The PDK used here is ASAP7 with modified .lib files: the timing, capacitance and power values were changed, while the .lef, .gds and wire RC files are unchanged. All results below are for the modified .lib, and differ from what the original PDK gives.

<file path="src/rtl/uart_tx_frame_engine.sv">
// uart_tx_frame_engine
//   Parametrised UART transmitter with a built-in baud counter. Each word
//   accepted on the valid/ready handshake is sent as:
//     start (low), DATA_BITS data bits LSB first, optional parity, STOP_BITS stop (high).
//   Every serial bit lasts exactly CLKS_PER_BIT clk cycles.
//
// Parameters
//   CLKS_PER_BIT  clk cycles per serial bit (>= 2)
//   DATA_BITS     data bits per frame (5..9)
//   PARITY        0 = none, 1 = odd, 2 = even
//   STOP_BITS     stop bits per frame (1 or 2)
//
// Ports
//   clk         system clock, rising edge
//   reset       synchronous, active-high reset
//   tx_data     word to send, sampled only on accept
//   tx_valid    source presents a word on tx_data
//   tx_ready    high only while idle; accept = tx_valid & tx_ready
//   tx          registered serial output, idle high
//   busy        high from the cycle after accept until the frame ends
//   frame_done  one-cycle pulse in the first idle cycle after a complete frame

module uart_tx_frame_engine #(
    parameter int CLKS_PER_BIT = 434,
    parameter int DATA_BITS    = 8,
    parameter int PARITY       = 0,
    parameter int STOP_BITS    = 1
) (
    input  logic                 clk,
    input  logic                 reset,
    input  logic [DATA_BITS-1:0] tx_data,
    input  logic                 tx_valid,
    output logic                 tx_ready,
    output logic                 tx,
    output logic                 busy,
    output logic                 frame_done
);

    generate
        if (CLKS_PER_BIT < 2) begin : g_bad_clks_per_bit
            $error("uart_tx_frame_engine: CLKS_PER_BIT must be >= 2");
        end
        if (DATA_BITS < 5 || DATA_BITS > 9) begin : g_bad_data_bits
            $error("uart_tx_frame_engine: DATA_BITS must be in 5..9");
        end
        if (PARITY < 0 || PARITY > 2) begin : g_bad_parity
            $error("uart_tx_frame_engine: PARITY must be 0, 1 or 2");
        end
        if (STOP_BITS < 1 || STOP_BITS > 2) begin : g_bad_stop_bits
            $error("uart_tx_frame_engine: STOP_BITS must be 1 or 2");
        end
    endgenerate

    localparam int BAUD_W = $clog2(CLKS_PER_BIT);
    localparam int BIT_W  = $clog2(DATA_BITS) + 1;

    localparam logic [BAUD_W-1:0] BAUD_LAST = BAUD_W'(CLKS_PER_BIT - 1);
    localparam logic [BIT_W-1:0]  DATA_LAST = BIT_W'(DATA_BITS - 1);
    localparam logic [BIT_W-1:0]  STOP_LAST = BIT_W'(STOP_BITS - 1);

    typedef enum logic [2:0] {
        S_IDLE,
        S_START,
        S_DATA,
        S_PARITY,
        S_STOP
    } state_t;

    state_t               state, state_next;
    logic [BAUD_W-1:0]    baud_cnt, baud_cnt_next;
    logic [BIT_W-1:0]     bit_cnt, bit_cnt_next;     // data bit index, reused as stop-bit index
    logic [DATA_BITS-1:0] shift_reg, shift_reg_next;
    logic                 parity_bit, parity_bit_next;
    logic                 tx_next;
    logic                 frame_done_next;
    logic                 bit_end;

    // Last clk cycle of the current serial bit.
    assign bit_end  = (baud_cnt == BAUD_LAST);
    assign tx_ready = (state == S_IDLE);
    assign busy     = (state != S_IDLE);

    // NOTE: state is updated with non-blocking assignments so every register
    // samples the pre-edge values; blocking here would create order-dependent races.
    always_ff @(posedge clk) begin
        if (reset) begin
            state      <= S_IDLE;
            baud_cnt   <= '0;
            bit_cnt    <= '0;
            shift_reg  <= '0;
            parity_bit <= 1'b0;
            tx         <= 1'b1;
            frame_done <= 1'b0;
        end else begin
            state      <= state_next;
            baud_cnt   <= baud_cnt_next;
            bit_cnt    <= bit_cnt_next;
            shift_reg  <= shift_reg_next;
            parity_bit <= parity_bit_next;
            tx         <= tx_next;
            frame_done <= frame_done_next;
        end
    end

    // tx is computed one cycle ahead and registered, so it only moves on a
    // bit boundary (or reset) and never glitches.
    always_comb begin
        // NOTE: every output of this block gets a default first; a path that
        // leaves one unassigned would infer a latch.
        state_next      = state;
        baud_cnt_next   = baud_cnt;
        bit_cnt_next    = bit_cnt;
        shift_reg_next  = shift_reg;
        parity_bit_next = parity_bit;
        tx_next         = tx;
        frame_done_next = 1'b0;

        if (state != S_IDLE) begin
            baud_cnt_next = bit_end ? '0 : baud_cnt + BAUD_W'(1);
        end

        case (state)
            S_IDLE: begin
                baud_cnt_next = '0;
                bit_cnt_next  = '0;
                tx_next       = 1'b1;
                if (tx_valid) begin
                    shift_reg_next  = tx_data;
                    // Odd: complement of the data's XOR; even: the XOR itself.
                    parity_bit_next = (PARITY == 1) ? ~^tx_data : ^tx_data;
                    tx_next         = 1'b0;
                    state_next      = S_START;
                end
            end

            S_START: begin
                if (bit_end) begin
                    tx_next        = shift_reg[0];
                    shift_reg_next = shift_reg >> 1;
                    bit_cnt_next   = '0;
                    state_next     = S_DATA;
                end
            end

            S_DATA: begin
                if (bit_end) begin
                    if (bit_cnt == DATA_LAST) begin
                        bit_cnt_next = '0;
                        if (PARITY != 0) begin
                            tx_next    = parity_bit;
                            state_next = S_PARITY;
                        end else begin
                            tx_next    = 1'b1;
                            state_next = S_STOP;
                        end
                    end else begin
                        tx_next        = shift_reg[0];
                        shift_reg_next = shift_reg >> 1;
                        bit_cnt_next   = bit_cnt + BIT_W'(1);
                    end
                end
            end

            S_PARITY: begin
                if (bit_end) begin
                    tx_next    = 1'b1;
                    state_next = S_STOP;
                end
            end

            S_STOP: begin
                if (bit_end) begin
                    if (bit_cnt == STOP_LAST) begin
                        frame_done_next = 1'b1;
                        state_next      = S_IDLE;
                    end else begin
                        bit_cnt_next = bit_cnt + BIT_W'(1);
                    end
                end
            end

            default: begin
                tx_next    = 1'b1;
                state_next = S_IDLE;
            end
        endcase
    end

endmodule

</file>
<file path="config.mk">
export PLATFORM = asap7
export DESIGN_NAME = uart_tx_frame_engine
export DESIGN_NICKNAME = d
export VERILOG_FILES = /design/src/rtl/uart_tx_frame_engine.sv
export SDC_FILE = /design/constraint.sdc
export NUM_CORES = 1
export LEC_CHECK = 0
export ABC_CLOCK_PERIOD_IN_PS = 1050
export BUFFER_PORTS_ARGS = -buffer_cell BUFx2_ASAP7_75t_R
export CORE_UTILIZATION = 59
export CORNER = WC
export DETAILED_ROUTE_END_ITERATION = 10
export GPL_ROUTABILITY_DRIVEN = 0
export GPL_TIMING_DRIVEN = 0
export PLACE_DENSITY = 0.81
export SYNTH_ARGS = -nofsm -noshare
export SYNTH_HDL_FRONTEND = slang
export SYNTH_SLANG_ARGS = --single-unit
export WC_NLDM_LIB_FILES = /design/modified/asap7sc7p5t_AO_RVT_SS_nldm_211120.lib /design/modified/asap7sc7p5t_INVBUF_RVT_SS_nldm_220122.lib /design/modified/asap7sc7p5t_OA_RVT_SS_nldm_211120.lib /design/modified/asap7sc7p5t_SIMPLE_RVT_SS_nldm_211120.lib /design/modified/asap7sc7p5t_SEQ_RVT_SS_nldm_220123.lib
</file>
<file path="constraint.sdc">
# times in ps, capacitances in fF
create_clock -name clk -period 1050 [get_ports clk]
set_input_delay 105 -clock clk [delete_from_list [all_inputs] [get_ports clk]]
set_output_delay 105 -clock clk [all_outputs]
set_load 5 [all_outputs]
</file>
<file path="asap7_excerpts/config.mk">
# From asap7/config.mk (excerpt)
# The design's config.mk overrides what is set with ?=.
export DONT_USE_CELLS          = *x1p*_ASAP7* *xp*_ASAP7*
export DONT_USE_CELLS          += SDF* ICG*
export IO_PLACER_H             ?= M4
export IO_PLACER_V             ?= M5
export MIN_ROUTING_LAYER       ?= M2
export MIN_CLK_ROUTING_LAYER   ?= M4
export MAX_ROUTING_LAYER       ?= M7
</file>
<file path="asap7_excerpts/tech.lef">
# From asap7/lef/asap7_tech_1x_201209.lef (excerpt)
LAYER M2
  TYPE ROUTING ;
  DIRECTION HORIZONTAL ;
  WIDTH 0.018 ;
  PITCH 0.045 0.036 ;
END M2
LAYER M3
  TYPE ROUTING ;
  DIRECTION VERTICAL ;
  PITCH 0.036 ;
  WIDTH 0.018 ;
END M3
LAYER M4
  TYPE ROUTING ;
  DIRECTION HORIZONTAL ;
  PITCH 0.048 ;
  WIDTH 0.024 ;
END M4
LAYER M5
  TYPE ROUTING ;
  DIRECTION VERTICAL ;
  PITCH 0.048 ;
  WIDTH 0.024 ;
END M5
LAYER M6
  TYPE ROUTING ;
  DIRECTION HORIZONTAL ;
  PITCH 0.064 ;
  WIDTH 0.032 ;
END M6
LAYER M7
  TYPE ROUTING ;
  DIRECTION VERTICAL ;
  PITCH 0.064 ;
  WIDTH 0.032 ;
  TYPE ROUTING ;
  DIRECTION VERTICAL ;
END M7
# From asap7/lef/asap7sc7p5t_28_R_1x_220121a.lef (excerpt)
SITE asap7sc7p5t
  CLASS CORE ;
  SIZE 0.054 BY 0.270 ;
END asap7sc7p5t
</file>
<file path="asap7_excerpts/setRC.tcl">
# From asap7/setRC.tcl (excerpt)
# kohm/um and fF/um, for estimates until the routed wires are extracted.
set_layer_rc -layer M2 -resistance 4.62311E-02 -capacitance 1.84542E-01
set_layer_rc -layer M3 -resistance 3.63251E-02 -capacitance 1.53955E-01
set_layer_rc -layer M4 -resistance 2.03083E-02 -capacitance 1.89434E-01
set_layer_rc -layer M5 -resistance 1.93005E-02 -capacitance 1.71593E-01
set_layer_rc -layer M6 -resistance 1.18619E-02 -capacitance 1.76146E-01
set_layer_rc -layer M7 -resistance 1.25311E-02 -capacitance 1.47030E-01
set_wire_rc -signal -resistance 3.23151E-02 -capacitance 1.73323E-01
set_wire_rc -clock -resistance 5.13971E-02 -capacitance 1.44549E-01
</file>
<file path="asap7_excerpts/modified/cells.lib">
/* modified .lib (not the original values) */
/* Excerpt of the modified library that the flow read. Cells: for some kinds of gate, the type with
   the most total area after synthesis of the first run. Some cells of the worst setup path after
   synthesis of the first run are included. Some of that path's arcs have their delay table, with
   only the index points near the path's slews and loads. Where several tables fit an arc's edges,
   the slowest sets its delay; tables that set no delay on this path are left out. The other tables
   are samples, cut to their first index points. All files have the units and conditions of the
   first. Everything else is left out. */
/* /design/modified/asap7sc7p5t_AO_RVT_SS_nldm_211120.lib (modified) */
library (asap7sc7p5t_AO_RVT_SS_nldm_211120) {
  delay_model : table_lookup;
  capacitive_load_unit (1,ff);
  leakage_power_unit : "1pW";
  time_unit : "1ps";
  voltage_unit : "1V";
  nom_voltage : 0.63;
  lu_table_template (delay_template_7x7_x1) {
    variable_1 : input_net_transition;
    variable_2 : total_output_net_capacitance;
  }
  cell (AO21x1_ASAP7_75t_R) {
    area : 0.08748;
    leakage_power () {
      value : 1069.03;
    }
    pin (Y) {
      direction : output;
      function : "(A1 * A2) + (B)";
    }
    pin (A1) {
      direction : input;
      capacitance : 0.622552;
    }
    pin (A2) {
      direction : input;
      capacitance : 0.639185;
    }
    pin (B) {
      direction : input;
      capacitance : 0.640261;
    }
  }
  cell (AO32x1_ASAP7_75t_R) {
    area : 0.11664;
    pin (Y) {
      direction : output;
      function : "(A1 * A2 * A3) + (B1 * B2)";
      timing () {
        related_pin : "A3";
        timing_sense : positive_unate;
        timing_type : combinational;
        when : "(A1 * A2 * B1 * !B2)";
        cell_fall (delay_template_7x7_x1) {
          index_1 ("40, 80, 160");
          index_2 ("1.44, 2.88, 5.76");
          values ( \
            "87.6145, 100.679, 123.389", \
            "101.648, 114.681, 137.49", \
            "122.062, 135.818, 159.135" \
          );
        }
      }
    }
    pin (A1) {
      direction : input;
      capacitance : 0.565043;
    }
    pin (A2) {
      direction : input;
      capacitance : 0.463253;
    }
    pin (A3) {
      direction : input;
      capacitance : 0.521696;
    }
    pin (B1) {
      direction : input;
      capacitance : 0.502624;
    }
    pin (B2) {
      direction : input;
      capacitance : 0.451444;
    }
  }
}
/* /design/modified/asap7sc7p5t_INVBUF_RVT_SS_nldm_220122.lib (modified) */
library (asap7sc7p5t_INVBUF_RVT_SS_nldm_211120) {
  lu_table_template (delay_template_7x7_x1) {
    variable_1 : input_net_transition;
    variable_2 : total_output_net_capacitance;
  }
  cell (BUFx12f_ASAP7_75t_R) {
    area : 0.26244;
    pin (Y) {
      direction : output;
      function : "A";
      timing () {
        related_pin : "A";
        timing_sense : positive_unate;
        timing_type : combinational;
        cell_fall (delay_template_7x7_x1) {
          index_1 ("10, 20, 40, 80");
          index_2 ("5.76, 11.52");
          values ( \
            "46.6624, 53.0133", \
            "53.1785, 59.5484", \
            "65.7065, 72.2226", \
            "83.9373, 90.8031" \
          );
        }
      }
    }
    pin (A) {
      direction : input;
      capacitance : 2.85028;
    }
  }
  cell (BUFx2_ASAP7_75t_R) {
    area : 0.0729;
    leakage_power () {
      value : 1697.31;
    }
    pin (Y) {
      direction : output;
      function : "A";
    }
    pin (A) {
      direction : input;
      capacitance : 0.663515;
    }
  }
  cell (INVx1_ASAP7_75t_R) {
    area : 0.04374;
    leakage_power () {
      value : 431.366;
    }
    pin (Y) {
      direction : output;
      function : "!A";
      timing () {
        related_pin : "A";
        timing_sense : negative_unate;
        timing_type : combinational;
        cell_rise (delay_template_7x7_x1) {
          index_1 ("5, 10, 20");
          index_2 ("0.72, 1.44, 2.88");
          values ( \
            "16.1957, 23.836, 38.9223", \
            "19.08, 26.7729, 41.8765", \
            "24.7923, 32.6469, 47.7844" \
          );
        }
      }
    }
    pin (A) {
      direction : input;
      capacitance : 0.752396;
    }
  }
}
/* /design/modified/asap7sc7p5t_OA_RVT_SS_nldm_211120.lib (modified) */
library (asap7sc7p5t_OA_RVT_SS_nldm_211120) {
  lu_table_template (delay_template_7x7_x1) {
    variable_1 : input_net_transition;
    variable_2 : total_output_net_capacitance;
  }
  cell (OA211x2_ASAP7_75t_R) {
    area : 0.11664;
    leakage_power () {
      value : 1369.28;
    }
    pin (Y) {
      direction : output;
      function : "(A1 * B * C) + (A2 * B * C)";
      timing () {
        related_pin : "B";
        timing_sense : positive_unate;
        timing_type : combinational;
        when : "(A1 * !A2 * C)";
        cell_rise (delay_template_7x7_x1) {
          index_1 ("10, 20, 40, 80");
          index_2 ("1.44, 2.88");
          values ( \
            "43.0771, 50.0561", \
            "45.9046, 52.8765", \
            "51.4508, 58.4012", \
            "60.9247, 67.9695" \
          );
        }
      }
    }
    pin (A1) {
      direction : input;
      capacitance : 0.50682;
    }
    pin (A2) {
      direction : input;
      capacitance : 0.539171;
    }
    pin (B) {
      direction : input;
      capacitance : 0.408735;
    }
    pin (C) {
      direction : input;
      capacitance : 0.420175;
    }
  }
}
/* /design/modified/asap7sc7p5t_SIMPLE_RVT_SS_nldm_211120.lib (modified) */
library (asap7sc7p5t_SIMPLE_RVT_SS_nldm_211120) {
  lu_table_template (delay_template_7x7_x1) {
    variable_1 : input_net_transition;
    variable_2 : total_output_net_capacitance;
  }
  power_lut_template (power_template_7x7_x1) {
    variable_1 : input_transition_time;
    variable_2 : total_output_net_capacitance;
  }
  cell (AND3x1_ASAP7_75t_R) {
    area : 0.08748;
    leakage_power () {
      value : 1568.11;
    }
    pin (Y) {
      direction : output;
      function : "(A * B * C)";
      timing () {
        related_pin : "A";
        timing_sense : positive_unate;
        timing_type : combinational;
        cell_rise (delay_template_7x7_x1) {
          index_1 ("5, 10, 20");
          index_2 ("0.72, 1.44");
          values ( \
            "42.0719, 49.7254", \
            "43.66, 51.2684", \
            "47.3002, 54.931" \
          );
        }
      }
      internal_power () {
        related_pin : "C";
        rise_power (power_template_7x7_x1) {
          index_1 ("5, 10");
          index_2 ("0.72, 1.44");
          values ( \
            "0.0993483, 0.10304", \
            "0.0969774, 0.100587" \
          );
        }
      }
    }
    pin (A) {
      direction : input;
      capacitance : 0.554155;
    }
    pin (B) {
      direction : input;
      capacitance : 0.516244;
    }
    pin (C) {
      direction : input;
      capacitance : 0.515446;
    }
  }
  cell (NAND2x1_ASAP7_75t_R) {
    area : 0.08748;
    leakage_power () {
      value : 693.532;
    }
    pin (Y) {
      direction : output;
      function : "(!A) + (!B)";
      timing () {
        related_pin : "B";
        timing_sense : negative_unate;
        timing_type : combinational;
        cell_rise (delay_template_7x7_x1) {
          index_1 ("20, 40");
          index_2 ("0.72, 1.44");
          values ( \
            "19.6538, 24.9981", \
            "25.8782, 32.9142" \
          );
        }
      }
      internal_power () {
        related_pin : "B";
        rise_power (power_template_7x7_x1) {
          index_1 ("5, 10, 20");
          index_2 ("0.72, 1.44");
          values ( \
            "0.207478, 0.213967", \
            "0.198957, 0.207082", \
            "0.19234, 0.196723" \
          );
        }
      }
    }
    pin (A) {
      direction : input;
      capacitance : 0.869405;
    }
    pin (B) {
      direction : input;
      capacitance : 0.868977;
    }
  }
  cell (NOR2x1_ASAP7_75t_R) {
    area : 0.08748;
    leakage_power () {
      value : 1014.4;
    }
    pin (Y) {
      direction : output;
      function : "(!A * !B)";
      timing () {
        related_pin : "A";
        timing_sense : negative_unate;
        timing_type : combinational;
        cell_rise (delay_template_7x7_x1) {
          index_1 ("5, 10, 20");
          index_2 ("0.72, 1.44, 2.88");
          values ( \
            "20.917, 27.8922, 41.6903", \
            "23.3652, 30.3921, 44.2469", \
            "27.6033, 34.6827, 48.6217" \
          );
        }
      }
    }
    pin (A) {
      direction : input;
      capacitance : 0.846185;
    }
    pin (B) {
      direction : input;
      capacitance : 0.860089;
    }
  }
  cell (OR4x1_ASAP7_75t_R) {
    area : 0.10206;
    pin (Y) {
      direction : output;
      function : "(A) + (B) + (C) + (D)";
      timing () {
        related_pin : "D";
        timing_sense : positive_unate;
        timing_type : combinational;
        cell_fall (delay_template_7x7_x1) {
          index_1 ("40, 80, 160");
          index_2 ("0.72, 1.44, 2.88, 5.76");
          values ( \
            "79.2437, 87.2135, 99.9234, 120.99", \
            "86.1511, 94.2225, 106.979, 128.167", \
            "94.7817, 103.263, 116.589, 138.425" \
          );
        }
      }
    }
    pin (A) {
      direction : input;
      capacitance : 0.609387;
    }
    pin (B) {
      direction : input;
      capacitance : 0.560868;
    }
    pin (C) {
      direction : input;
      capacitance : 0.556438;
    }
    pin (D) {
      direction : input;
      capacitance : 0.577441;
    }
  }
  cell (OR5x2_ASAP7_75t_R) {
    area : 0.13122;
    leakage_power () {
      value : 1020.03;
    }
    pin (Y) {
      direction : output;
      function : "(A) + (B) + (C) + (D) + (E)";
    }
    pin (A) {
      direction : input;
      capacitance : 0.530616;
    }
    pin (B) {
      direction : input;
      capacitance : 0.47528;
    }
    pin (C) {
      direction : input;
      capacitance : 0.473463;
    }
    pin (D) {
      direction : input;
      capacitance : 0.476042;
    }
    pin (E) {
      direction : input;
      capacitance : 0.517573;
    }
  }
  cell (XOR2x2_ASAP7_75t_R) {
    area : 0.16038;
    leakage_power () {
      value : 2402.82;
    }
    pin (Y) {
      direction : output;
      function : "(A * !B) + (!A * B)";
      timing () {
        related_pin : "A";
        timing_sense : positive_unate;
        timing_type : combinational;
        when : "!B";
        cell_rise (delay_template_7x7_x1) {
          index_1 ("5, 10");
          index_2 ("1.44, 2.88, 5.76");
          values ( \
            "41.4676, 49.1323, 62.3384", \
            "43.2961, 50.9444, 64.1412" \
          );
        }
      }
    }
    pin (A) {
      direction : input;
      capacitance : 0.974343;
    }
    pin (B) {
      direction : input;
      capacitance : 1.03633;
    }
  }
}
/* /design/modified/asap7sc7p5t_SEQ_RVT_SS_nldm_220123.lib (modified) */
library (asap7sc7p5t_SEQ_RVT_SS_nldm_220123) {
  lu_table_template (delay_template_7x7) {
    variable_1 : input_net_transition;
    variable_2 : total_output_net_capacitance;
  }
  power_lut_template (passive_power_template_7x1) {
    variable_1 : input_transition_time;
  }
  cell (DFFHQNx1_ASAP7_75t_R) {
    area : 0.2916;
    leakage_power () {
      value : 1888.94;
    }
    pin (QN) {
      direction : output;
      function : "IQN";
      timing () {
        related_pin : "CLK";
        timing_sense : non_unate;
        timing_type : rising_edge;
        cell_fall (delay_template_7x7) {
          index_1 ("5, 10");
          index_2 ("2.88, 5.76");
          values ( \
            "185.175, 224.206", \
            "188.91, 227.952" \
          );
        }
      }
    }
    pin (CLK) {
      direction : input;
      capacitance : 0.607428;
      internal_power () {
        when : "(!D * !QN)";
        fall_power (passive_power_template_7x1) {
          index_1 ("5, 10, 20");
          values ( \
            "0.365555, 0.363851, 0.360533" \
          );
        }
      }
    }
    pin (D) {
      direction : input;
      capacitance : 0.713627;
    }
    ff (IQN,IQNN) {
      clocked_on : "CLK";
      next_state : "!D";
    }
  }
}
</file>
Results with the modified .lib:
Use of the excerpt's cells after synthesis of the first run

Instances and area:

| cell type        | count | area of all instances (um^2) |
|---|---|---|
| DFFHQNx1         | 26    | 7.582 |
| NAND2x1          | 17    | 1.487 |
| AND3x1           | 15    | 1.312 |
| NOR2x1           | 14    | 1.225 |
| OA211x2          | 10    | 1.166 |
| AO21x1           | 13    | 1.137 |
| XOR2x2           | 6     | 0.962 |
| INVx1            | 14    | 0.612 |
| OR5x2            | 4     | 0.525 |
| AO32x1           | 4     | 0.467 |
| BUFx2            | 4     | 0.292 |
| BUFx12f          | 1     | 0.262 |
| OR4x1            | 2     | 0.204 |
| other types (18) | 41    | 4.491 |
| all cells        | 171   | 21.724 |

Worst setup path after synthesis of the first run, arc by arc

Ideal clock, no wire load.

Path kind: register to register
Launch clock arrival: 0.0 ps

Arc by arc:

| cell type | arc       | edges        | slew at the input (ps) | fanout | load (fF) | arc delay (ps) | output arrival (ps) |
|---|---|---|---|---|---|---|---|
| DFFHQNx1  | CLK to QN | rise to fall | 0.0                    | 7      | 4.96      | 209.6          | 209.6 |
| OR4x1     | D to Y    | fall to fall | 152.2                  | 4      | 2.09      | 108.3          | 318.0 |
| OR4x2     | D to Y    | fall to fall | 49.0                   | 7      | 3.58      | 110.9          | 428.9 |
| AO32x1    | A3 to Y   | fall to fall | 53.0                   | 1      | 1.46      | 92.4           | 521.3 |
| BUFx6f    | A to Y    | fall to fall | 39.0                   | 6      | 6.96      | 73.1           | 594.3 |
| BUFx12f   | A to Y    | fall to fall | 35.7                   | 10     | 6.15      | 63.5           | 657.8 |
| NAND2x1   | B to Y    | fall to rise | 25.1                   | 1      | 0.41      | 18.7           | 676.5 |
| OA211x2   | B to Y    | rise to rise | 39.8                   | 1      | 0.71      | 47.9           | 724.4 |

Data arrival time: 724.4 ps
Required time: 988.5 ps
Setup slack: 264.1 ps

Results with the modified .lib:
==> impl_metrics.csv, run 1 <==
group,metric,value,unit
status,status,"complete, no violations",
layout,final_nets,208,
global_route,grt_usage,7.19,%
global_route,m3_usage,14.9,%
routing,vias_per_cell,6.52,
layout,instances_no_fill,239,
yosys,synthSimpleGateAreaFrac,33.5,%
cts,cts_made_buffers,3,
yosys,syn_inst,171,
yosys,yosys-top-cells-area,"DFFHQNx1, NAND2x1, AND3x1",
layout,drive_above_1_share,34.9,%
global_route,grt_pass1_wl,617,um
routing,wl_per_cell,1.47,um
global_route,gr-usage-m4,1.51,%
worst_setup_path,cp_max_fo,10,
routing,drc,0,
worst_setup_path,critPathKind,"flop to output port",
timing,period_share,81.9,%
timing,finalSetupTns,0,ps
yosys,synthArstFlopShare,0,%
power,comb_power_share,26.6,%
die,dieHeight,8.07,um
timing,tightest_slew,224,ps
die,io_pins,15,
power,peakVddDrop,0.000638,V
yosys,syn_nets,182,
routing,drt_iter0_drc,46,
timing,setup_viol,0,
yosys,yosysTopAreaCell,"DFFHQNx1",
global_route,grt-busiest-layer,"M2",
timing,skew,16.9,ps
timing,rsz0062_at_grt,"no",
yosys,synth_xor_area_share,4.43,%
routing,routed_wirelength,352,um
die,coreArea,35.6,um^2
timing,max_slew_margin,29.9,%
yosys,yosysSeqAreaShare,34.9,%
cts,cts_sinks,26,
yosys,synth_ff_type,"DFFHQNx1",
global_route,m2_usage,15.5,%
placement,dp.cells,228,
power,pwr-share-clk,23.8,%
routing,ant_nets,0,
yosys,synth_comb_area_leader,"simple AND/OR/NAND/NOR gates",
yosys,synth-compound-area-share,19.7,%
placement,port_buffers,13,
yosys,yosys_warnings,1,
yosys,synth.distinct_cells,31,
routing,vias,1558,
hold_path,hold_path_class,"input pin to flop",
job,max_cap_violations,0,
global_route,grt_max_degree,14,
worst_setup_path,worstPathRequired,945,ps
worst_setup_path,cp-end-kind,"output port",
die,die_x,8.07,um
layout,antenna_cells,0,
yosys,syn-cell-area,21.7,um^2
die,floorplan.initialDensity,61.0,%
yosys,yosys.area.top_type_share,34.9,%
power,leakage,0.218,uW
global_route,grt_pass1_vias,1526,
routing,first_pass_iters,2,
die,dieArea,65.1,um^2
cts,clk_path_buf_depth,2,
timing,worst_hold_slack,5.40,ps
worst_setup_path,crit_arrival,755,ps
timing,fmax,1160,MHz
layout,syn2layout_area_growth,14.0,%
power,power.total,43.0,uW
power,pwr-share-seq,49.6,%
timing,period_minus_slack,860,ps
cts,cts_root_buffer,"BUFx2",
placement,dp_hpwl,275,um
worst_setup_path,reg2reg_slack,197,ps
yosys,syn_area_per_cell,0.127,um^2
power,intPower,28.3,uW
timing,hold_viol_final,0,
layout,largest_reg_flops,9,
cts,cts_tree,"built",
die,num_rows,22,
worst_setup_path,start_kind,"flop",
power,swShare,33.8,%
cts,htree_levels,1,
power,p_switching,14.6,uW
cts,cts_setup_buffers,0,
yosys,ys_ff_latch,26,
cts,insertion_delay,159,ps
yosys,synth_adder_area_share,0,%
timing,slew_violations,0,
layout,finalInstanceArea,24.8,um^2
cts,clk_pin_slew_worst_paths,144,ps
placement,placed_cell_area,24.0,um^2
power,power.density,1740,nW/um^2
global_route,grt_remaining_overflow,0,
power by group through the flow:
stage               Clock, uW  Combinational [uW]  Sequential, uW
global route             10.9                12.0            21.5
global placement            0                10.9            21.7
CTS                      10.4                11.4            21.3
finish                   10.3                11.4            21.3
floorplan                   0                9.46            21.6
detailed placement          0                11.0            21.7
layer usage:
layer / part of all wire, % / vias up / routed length (um)
M3: 50 / 81 / 175
M1: - / 658 / -
M5: 4.0 / 0 / 14
M4: 7.7 / 13 / 27
M2: 38 / 806 / 134
M6: 0 / 0 / 0
M7: 0 / - / 0
kinds of logic (layout without fill, tap and decap cells):
group / after synthesis / after routing
simple gates: 77 / 77
compound gates: 38 / 38
flops: 26 / 26
buf+inv: 24 / 48
xor+xnor: 6 / 6
worst max-delay path, stage by stage (launching register included):
cell and delay [ps]:
DFFHQNx1 216, BUFx3 108, AND2x2 71, NAND2x1 39, INVx2 54, BUFx2 104
synthesized netlist by cell type, drive strengths merged, types with 5 or more instances:
master / count
AND2: 8
AND3: 15
AND4: 5
AO21: 13
BUF: 9
DFFHQN: 26
INV: 15
NAND2: 17
NOR2: 14
OA211: 10
XOR2: 6
final cells by class:
type	instances	area (um^2)
multi-input cells	121	12.5
clock buffers	3	0.219
inverters	15	0.671
flip-flops and latches	26	7.58
repair buffers	21	1.53
fillers	202	10.8
plain buffers	9	0.962
well taps	44	1.28
what timing repair did:
item | CTS | global route
gates resized for setup | 0 | 0
endpoints found under the hold margin | 9 | 0
hold buffers | 8 | 0
placed cells by master (no fill, tap or decap):
cell type	n
DFFHQNx1	26
NAND2x1	17
AOI211x1	1
BUFx12f	1
OA21x2	2
OR5x2	4
NOR2x1	14
AND2x2	8
OR3x1	4
BUFx3	3
AND5x1	3
AOI21x1	2
AO221x1	2
OAI21x1	2
AO32x1	4
OA211x2	10
AO21x1	13
AO211x2	1
INVx1	14
OR4x2	1
OR4x1	2
NAND3x1	1
AND3x1	15
OR2x2	2
AND4x1	5
BUFx2	28
XOR2x2	6
AO22x1	1
INVx2	1
BUFx6f	1
NOR3x1	1
metrics by stage:
step,utilization [%],worst slack [ps]
6_report,69.5,190
5_1_grt,69.5,158
4_1_cts,69.5,186
3_5_place_dp,67.3,227
3_3_place_gp,67.3,230
2_1_floorplan,-,264
final timing paths:
path	to	from	cells past startpoint
setup / recovery	tx_ready	state[1]	5
hold / removal	state[1]	reset	3
setup reg to reg	shift_reg[6]	baud_cnt[0]	7
hold reg to reg	baud_cnt[7]	baud_cnt[7]	2
Note: power is estimated with default switching activity, not from simulation.
==> inputs of run 2 (changes only) <==
- ABC_CLOCK_PERIOD_IN_PS: 1050 -> 880
- clock period: 1050 -> 880 ps (I/O delays scaled with it)
Results with the modified .lib:
==> run 2 against run 1 <==
Sequential share of layout area shrank 0.18 points. Via count rose by 0.45%. Largest power group unchanged. Wire length grew 1.1%. First-iteration DRC count is 8.7% lower. Clock skew is 0.19 ps lower. Highest routed layer unchanged. Combinational power grew 20%. Design area increased by 0.59%. Global-route usage about the same. Critical path type is now flop to flop.
==> impl_metrics.csv, run 2 (synthesis gave the netlist of run 1 again) <==
group,metric,value,unit
status,status,"complete, no violations",
global_route,grt_pass1_wl,621,um
layout,syn2layout_area_growth,14.6,%
timing,rsz0062_at_grt,"no",
layout,drive_above_1_share,35.5,%
routing,vias,1565,
power,leakage,0.219,uW
timing,finalSetupTns,0,ps
placement,pre_cts_ws,56.6,ps
cts,cts_root_buffer,"BUFx2",
global_route,grt_usage,7.23,%
die,dieHeight,8.07,um
placement,port_buffers,13,
cts,htree_levels,1,
die,coreArea,35.6,um^2
die,floorplan.initialDensity,61.0,%
worst_setup_path,critPathKind,"flop to flop",
worst_setup_path,cp_cell_sequence,"OR4x1, OR4x2, AO32x1, BUFx6f, BUFx12f, NAND2x1, OA211x2",
worst_setup_path,cp_slowest_cell,"DFFHQNx1",
routing,wl_per_cell,1.48,um
worst_setup_path,crit_arrival,996,ps
layout,final_common_cell,"BUFx2",
power,power.density,2060,nW/um^2
routing,drc,0,
routing,ant_nets,0,
timing,fmax,1170,MHz
layout,final_cell_mix,"BUFx2, DFFHQNx1, NAND2x1",
cts,insertion_delay,158,ps
global_route,grt_pass1_vias,1531,
layout,largest_reg_flops,9,
routing,drt_iter0_drc,42,
die,dieArea,65.1,um^2
die,io_pins,15,
cts,clk_path_buf_depth,2,
cts,cts_tree,"built",
worst_setup_path,cp-end-kind,"flop",
timing,slew_violations,0,
timing,setup_ws,27.4,ps
die,num_rows,22,
global_route,grt_max_degree,14,
power,peakVddDrop,0.000761,V
cts,cts_made_buffers,3,
layout,antenna_cells,0,
die,die_x,8.07,um
timing,tightest_slew,224,ps
routing,vias_per_cell,6.49,
job,max_cap_violations,0,
timing,skew,16.7,ps
cts,cts_sinks,26,
layout,final_nets,210,
cts,clk_pin_slew_worst_paths,144,ps
worst_setup_path,cp_max_fo,10,
cts,cts_resized,0,
worst_setup_path,start_kind,"flop",
worst_setup_path,path_delay_family,"flip-flops",
worst_setup_path,slowest_delay,295,ps
global_route,grt_remaining_overflow,0,
routing,routed_wirelength,356,um
hold_path,hold_path_class,"input pin to flop",
worst_setup_path,worstPathRequired,1024,ps
timing,period_minus_slack,853,ps
timing,period_share,96.9,%
timing,setup_viol,0,
timing,hold_viol_final,0,
routing,first_pass_iters,2,
timing,max_slew_margin,29.9,%
placement,dp_hpwl,275,um
worst_setup_path,worst-path-buf-inv,2,
## run 2: metrics by stage
| step | std cells | hold slack, ps | power (uW) | instance area, um^2 | utilization [%] |
|---|---|---|---|---|---|
| after floorplan | 171 | 152 | 37.1 | 21.7 | - |
| after global placement | 228 | 163 | 38.9 | 24.0 | 67.3 |
| after global routing | 241 | 10.3 | 53.1 | 24.9 | 69.9 |
| final | 241 | 16.0 | 51.4 | 24.9 | 69.9 |
| after detailed placement | 228 | 165 | 39.0 | 24.0 | 67.3 |
| after CTS | 240 | 2.19 | 51.6 | 24.8 | 69.7 |
## run 2: metal layers
metal	vias to the layer above	global-route usage, %	routed length (um)
M5	0	2.97	14
M6	0	0	0
M2	813	15.7	136
M1	662	-	-
M7	-	0	0
M4	13	1.51	27
M3	77	15.0	177
## run 2: area by class of cell
class / count / area (um^2)
multi-input cells: 121 / 12.5
fillers: 199 / 10.7
flip-flops and latches: 26 / 7.58
repair buffers: 23 / 1.68
well taps: 44 / 1.28
plain buffers: 9 / 0.962
inverters: 15 / 0.671
clock buffers: 3 / 0.219
## run 2: worst min-delay path, stage by stage
cell and delay (ps):
BUFx2 49, AND5x1 53, AO21x1 39, AND2x2 38
## run 2: final timing paths
path / from / to / slack, ps / cells past startpoint
max: baud_cnt[0] / shift_reg[6] / 27 / 7
min: tx_valid / shift_reg[7] / 16 / 4
min reg2reg: baud_cnt[7] / baud_cnt[7] / 195 / 2
max reg2reg: baud_cnt[0] / shift_reg[6] / 27 / 7
## run 2: report_power, final
group          leakage [uW]  internal, uW  switching (uW)
registers            0.0414          24.2            1.16
clock network       0.00255          2.58            9.63
logic                 0.175          6.97            6.59
total                 0.219          33.8            17.4
## run 2: what timing repair did
action,4_1_cts,5_1_grt
setup buffers,0,0
hold buffers,9,1
hold endpoints to repair,10,1
==> inputs of run 3 (changes only) <==
- CORE_UTILIZATION: 59 -> 45
- PLACE_DENSITY: 0.81 -> default
Results with the modified .lib:
==> run 3 against run 2 <==
Sequential share of layout area is 0.66 points lower. Cell count rose by 4.1%. Critical path depth stayed put. Fmax increased by 0.94%. Non-clock buffer count grew 3. Critical endpoint is now shift_reg[0]. Utilization fell by 15 points. Clock power grew 20%. Design area is 2.4% higher. Total power is 5.5% higher.
==> impl_metrics.csv, run 3 (synthesis gave the netlist of run 1 again) <==
group,metric,value,unit
global_route,grt_usage,6.28,%
layout,n_fill_cell,256,
routing,maxUsedRoutingLayer,"M5",
layout,final_cell_mix,"BUFx2, DFFHQNx1, NAND2x1",
routing,first_pass_iters,2,
power,pwr-share-clk,27.0,%
timing,tightest_slew,222,ps
power,comb_power_share,26.0,%
cts,cts_sinks,26,
die,floorplan.initialDensity,46.6,%
power,power.density,2130,nW/um^2
placement,port_buffers,13,
timing,max_slew_margin,30.6,%
placement,placed_cell_area,24.1,um^2
routing,routed_wirelength,391,um
timing,period_share,96.0,%
routing,route.m3.wl,192,um
layout,final_nets,213,
global_route,grt_pass1_wl,642,um
power,swShare,33.8,%
routing,vias,1621,
worst_setup_path,cp_max_fo,10,
power,intPower,35.7,uW
die,num_rows,25,
timing,finalSetupTns,0,ps
die,io_pins,15,
timing,skew,18.6,ps
cts,clk_path_buf_depth,2,
timing,fmax,1180,MHz
timing,slew_violations,0,
worst_setup_path,reg2reg_slack,35,ps
hold_path,hold_path_class,"input pin to flop",
power,pwr-share-seq,47.0,%
routing,m2_length,162,um
routing,vias_per_cell,6.46,
global_route,grt_max_degree,15,
routing,drc,0,
worst_setup_path,crit_arrival,978,ps
power,leakage,0.227,uW
status,status,"complete, no violations",
routing,wl_per_cell,1.56,um
power,p_switching,18.3,uW
power,peakVddDrop,0.000574,V
layout,largest_reg_flops,9,
cts,cts_root_buffer,"BUFx2",
cts,cts_made_buffers,3,
timing,period_minus_slack,845,ps
layout,drive_above_1_share,37.3,%
worst_setup_path,worstPathRequired,1013,ps
die,coreArea,46.7,um^2
die,die_x,8.95,um
layout,multi_input_area,12.5,um^2
global_route,grt_remaining_overflow,0,
layout,antenna_cells,0,
cts,htree_levels,1,
worst_setup_path,start_kind,"flop",
global_route,grt_pass1_vias,1484,
worst_setup_path,cp-end-kind,"flop",
cts,insertion_delay,164,ps
die,dieHeight,8.95,um
routing,drt_iter0_drc,32,
routing,ant_nets,0,
routing,route.m4.wl,26,um
layout,final_common_cell,"BUFx2",
timing,hold_viol_final,0,
placement,dp_hpwl,290,um
timing,rsz0062_at_grt,"no",
layout,syn2layout_area_growth,17.4,%
worst_setup_path,critPathKind,"flop to flop",
cts,cts_tree,"built",
timing,setup_viol,0,
cts,clk_pin_slew_worst_paths,157,ps
job,max_cap_violations,0,
layout,finalInstanceArea,25.5,um^2
layout,seq_area,7.60,um^2
die,dieArea,80.1,um^2
run 3: cell count changes in the layout (fill, tap and decap cells not counted):
cell	before	now
BUFx2	30	32
DFFHQNx1	26	25
BUFx4f	0	1
BUFx6f	1	2
DFFHQNx2	0	1
run 3: critical path: stages, from the launching register on:
cell      delay [ps]
DFFHQNx1         273
OR4x1            110
OR4x2            119
AO32x1            97
BUFx6f            75
BUFx12f           67
NAND2x1           21
OA211x2           50
run 3: metal layers:
| layer | vias to the layer above | track usage (%) |
|---|---|---|
| M2 | 871 | 14.1 |
| M7 | - | 0 |
| M3 | 70 | 12.8 |
| M4 | 11 | 1.89 |
| M1 | 669 | - |
| M5 | 0 | 1.65 |
| M6 | 0 | 0 |
run 3: repair_timing:
action / in CTS / in global routing
setup buffers: 0 / 2
hold endpoints to repair: 12 / 1
gates resized for setup: 0 / 3
setup endpoints to repair: 0 / 4
hold buffers: 10 / 1
run 3: power by group through the flow:
stage | Clock (uW) | Combinational (uW) | Sequential [uW]
after floorplan | 0 | 11.3 | 25.8
after global placement | 0 | 13.1 | 25.9
after detailed placement | 0 | 13.2 | 25.9
after CTS | 15.1 | 13.8 | 25.6
after global routing | 15.8 | 14.7 | 25.7
final | 14.6 | 14.1 | 25.5
run 3: area by class of cell:
type | count | share of cell area, %
Buffer | 9 | 4.00
Clock buffer | 4 | 1.32
Inverter | 15 | 2.63
Multi-Input combinational cell | 121 | 49.1
Sequential cell | 26 | 29.8
Tap cell | 50 | 5.72
Timing Repair Buffer | 26 | 7.49
run 3: worst paths after layout:
path,start,to,cells after the start
setup / recovery,baud_cnt[0],shift_reg[0],7
hold / removal,reset,tx,3
setup reg to reg,baud_cnt[0],shift_reg[0],7
hold reg to reg,baud_cnt[7],baud_cnt[7],2
run 3: per-stage QoR:
stage | util [%] | setup WS, ps | total power, uW | cells | hold WS, ps
2_1_floorplan | - | 94.1 | 37.1 | 171 | 152
3_3_place_gp | 51.7 | 59.5 | 39.0 | 234 | 165
3_5_place_dp | 51.7 | 55.5 | 39.1 | 234 | 168
4_1_cts | 54.0 | 0.128 | 54.5 | 248 | 5.81
5_1_grt | 54.7 | 3.82 | 56.3 | 251 | 1.17
6_report | 54.7 | 35.4 | 54.2 | 251 | 9.28
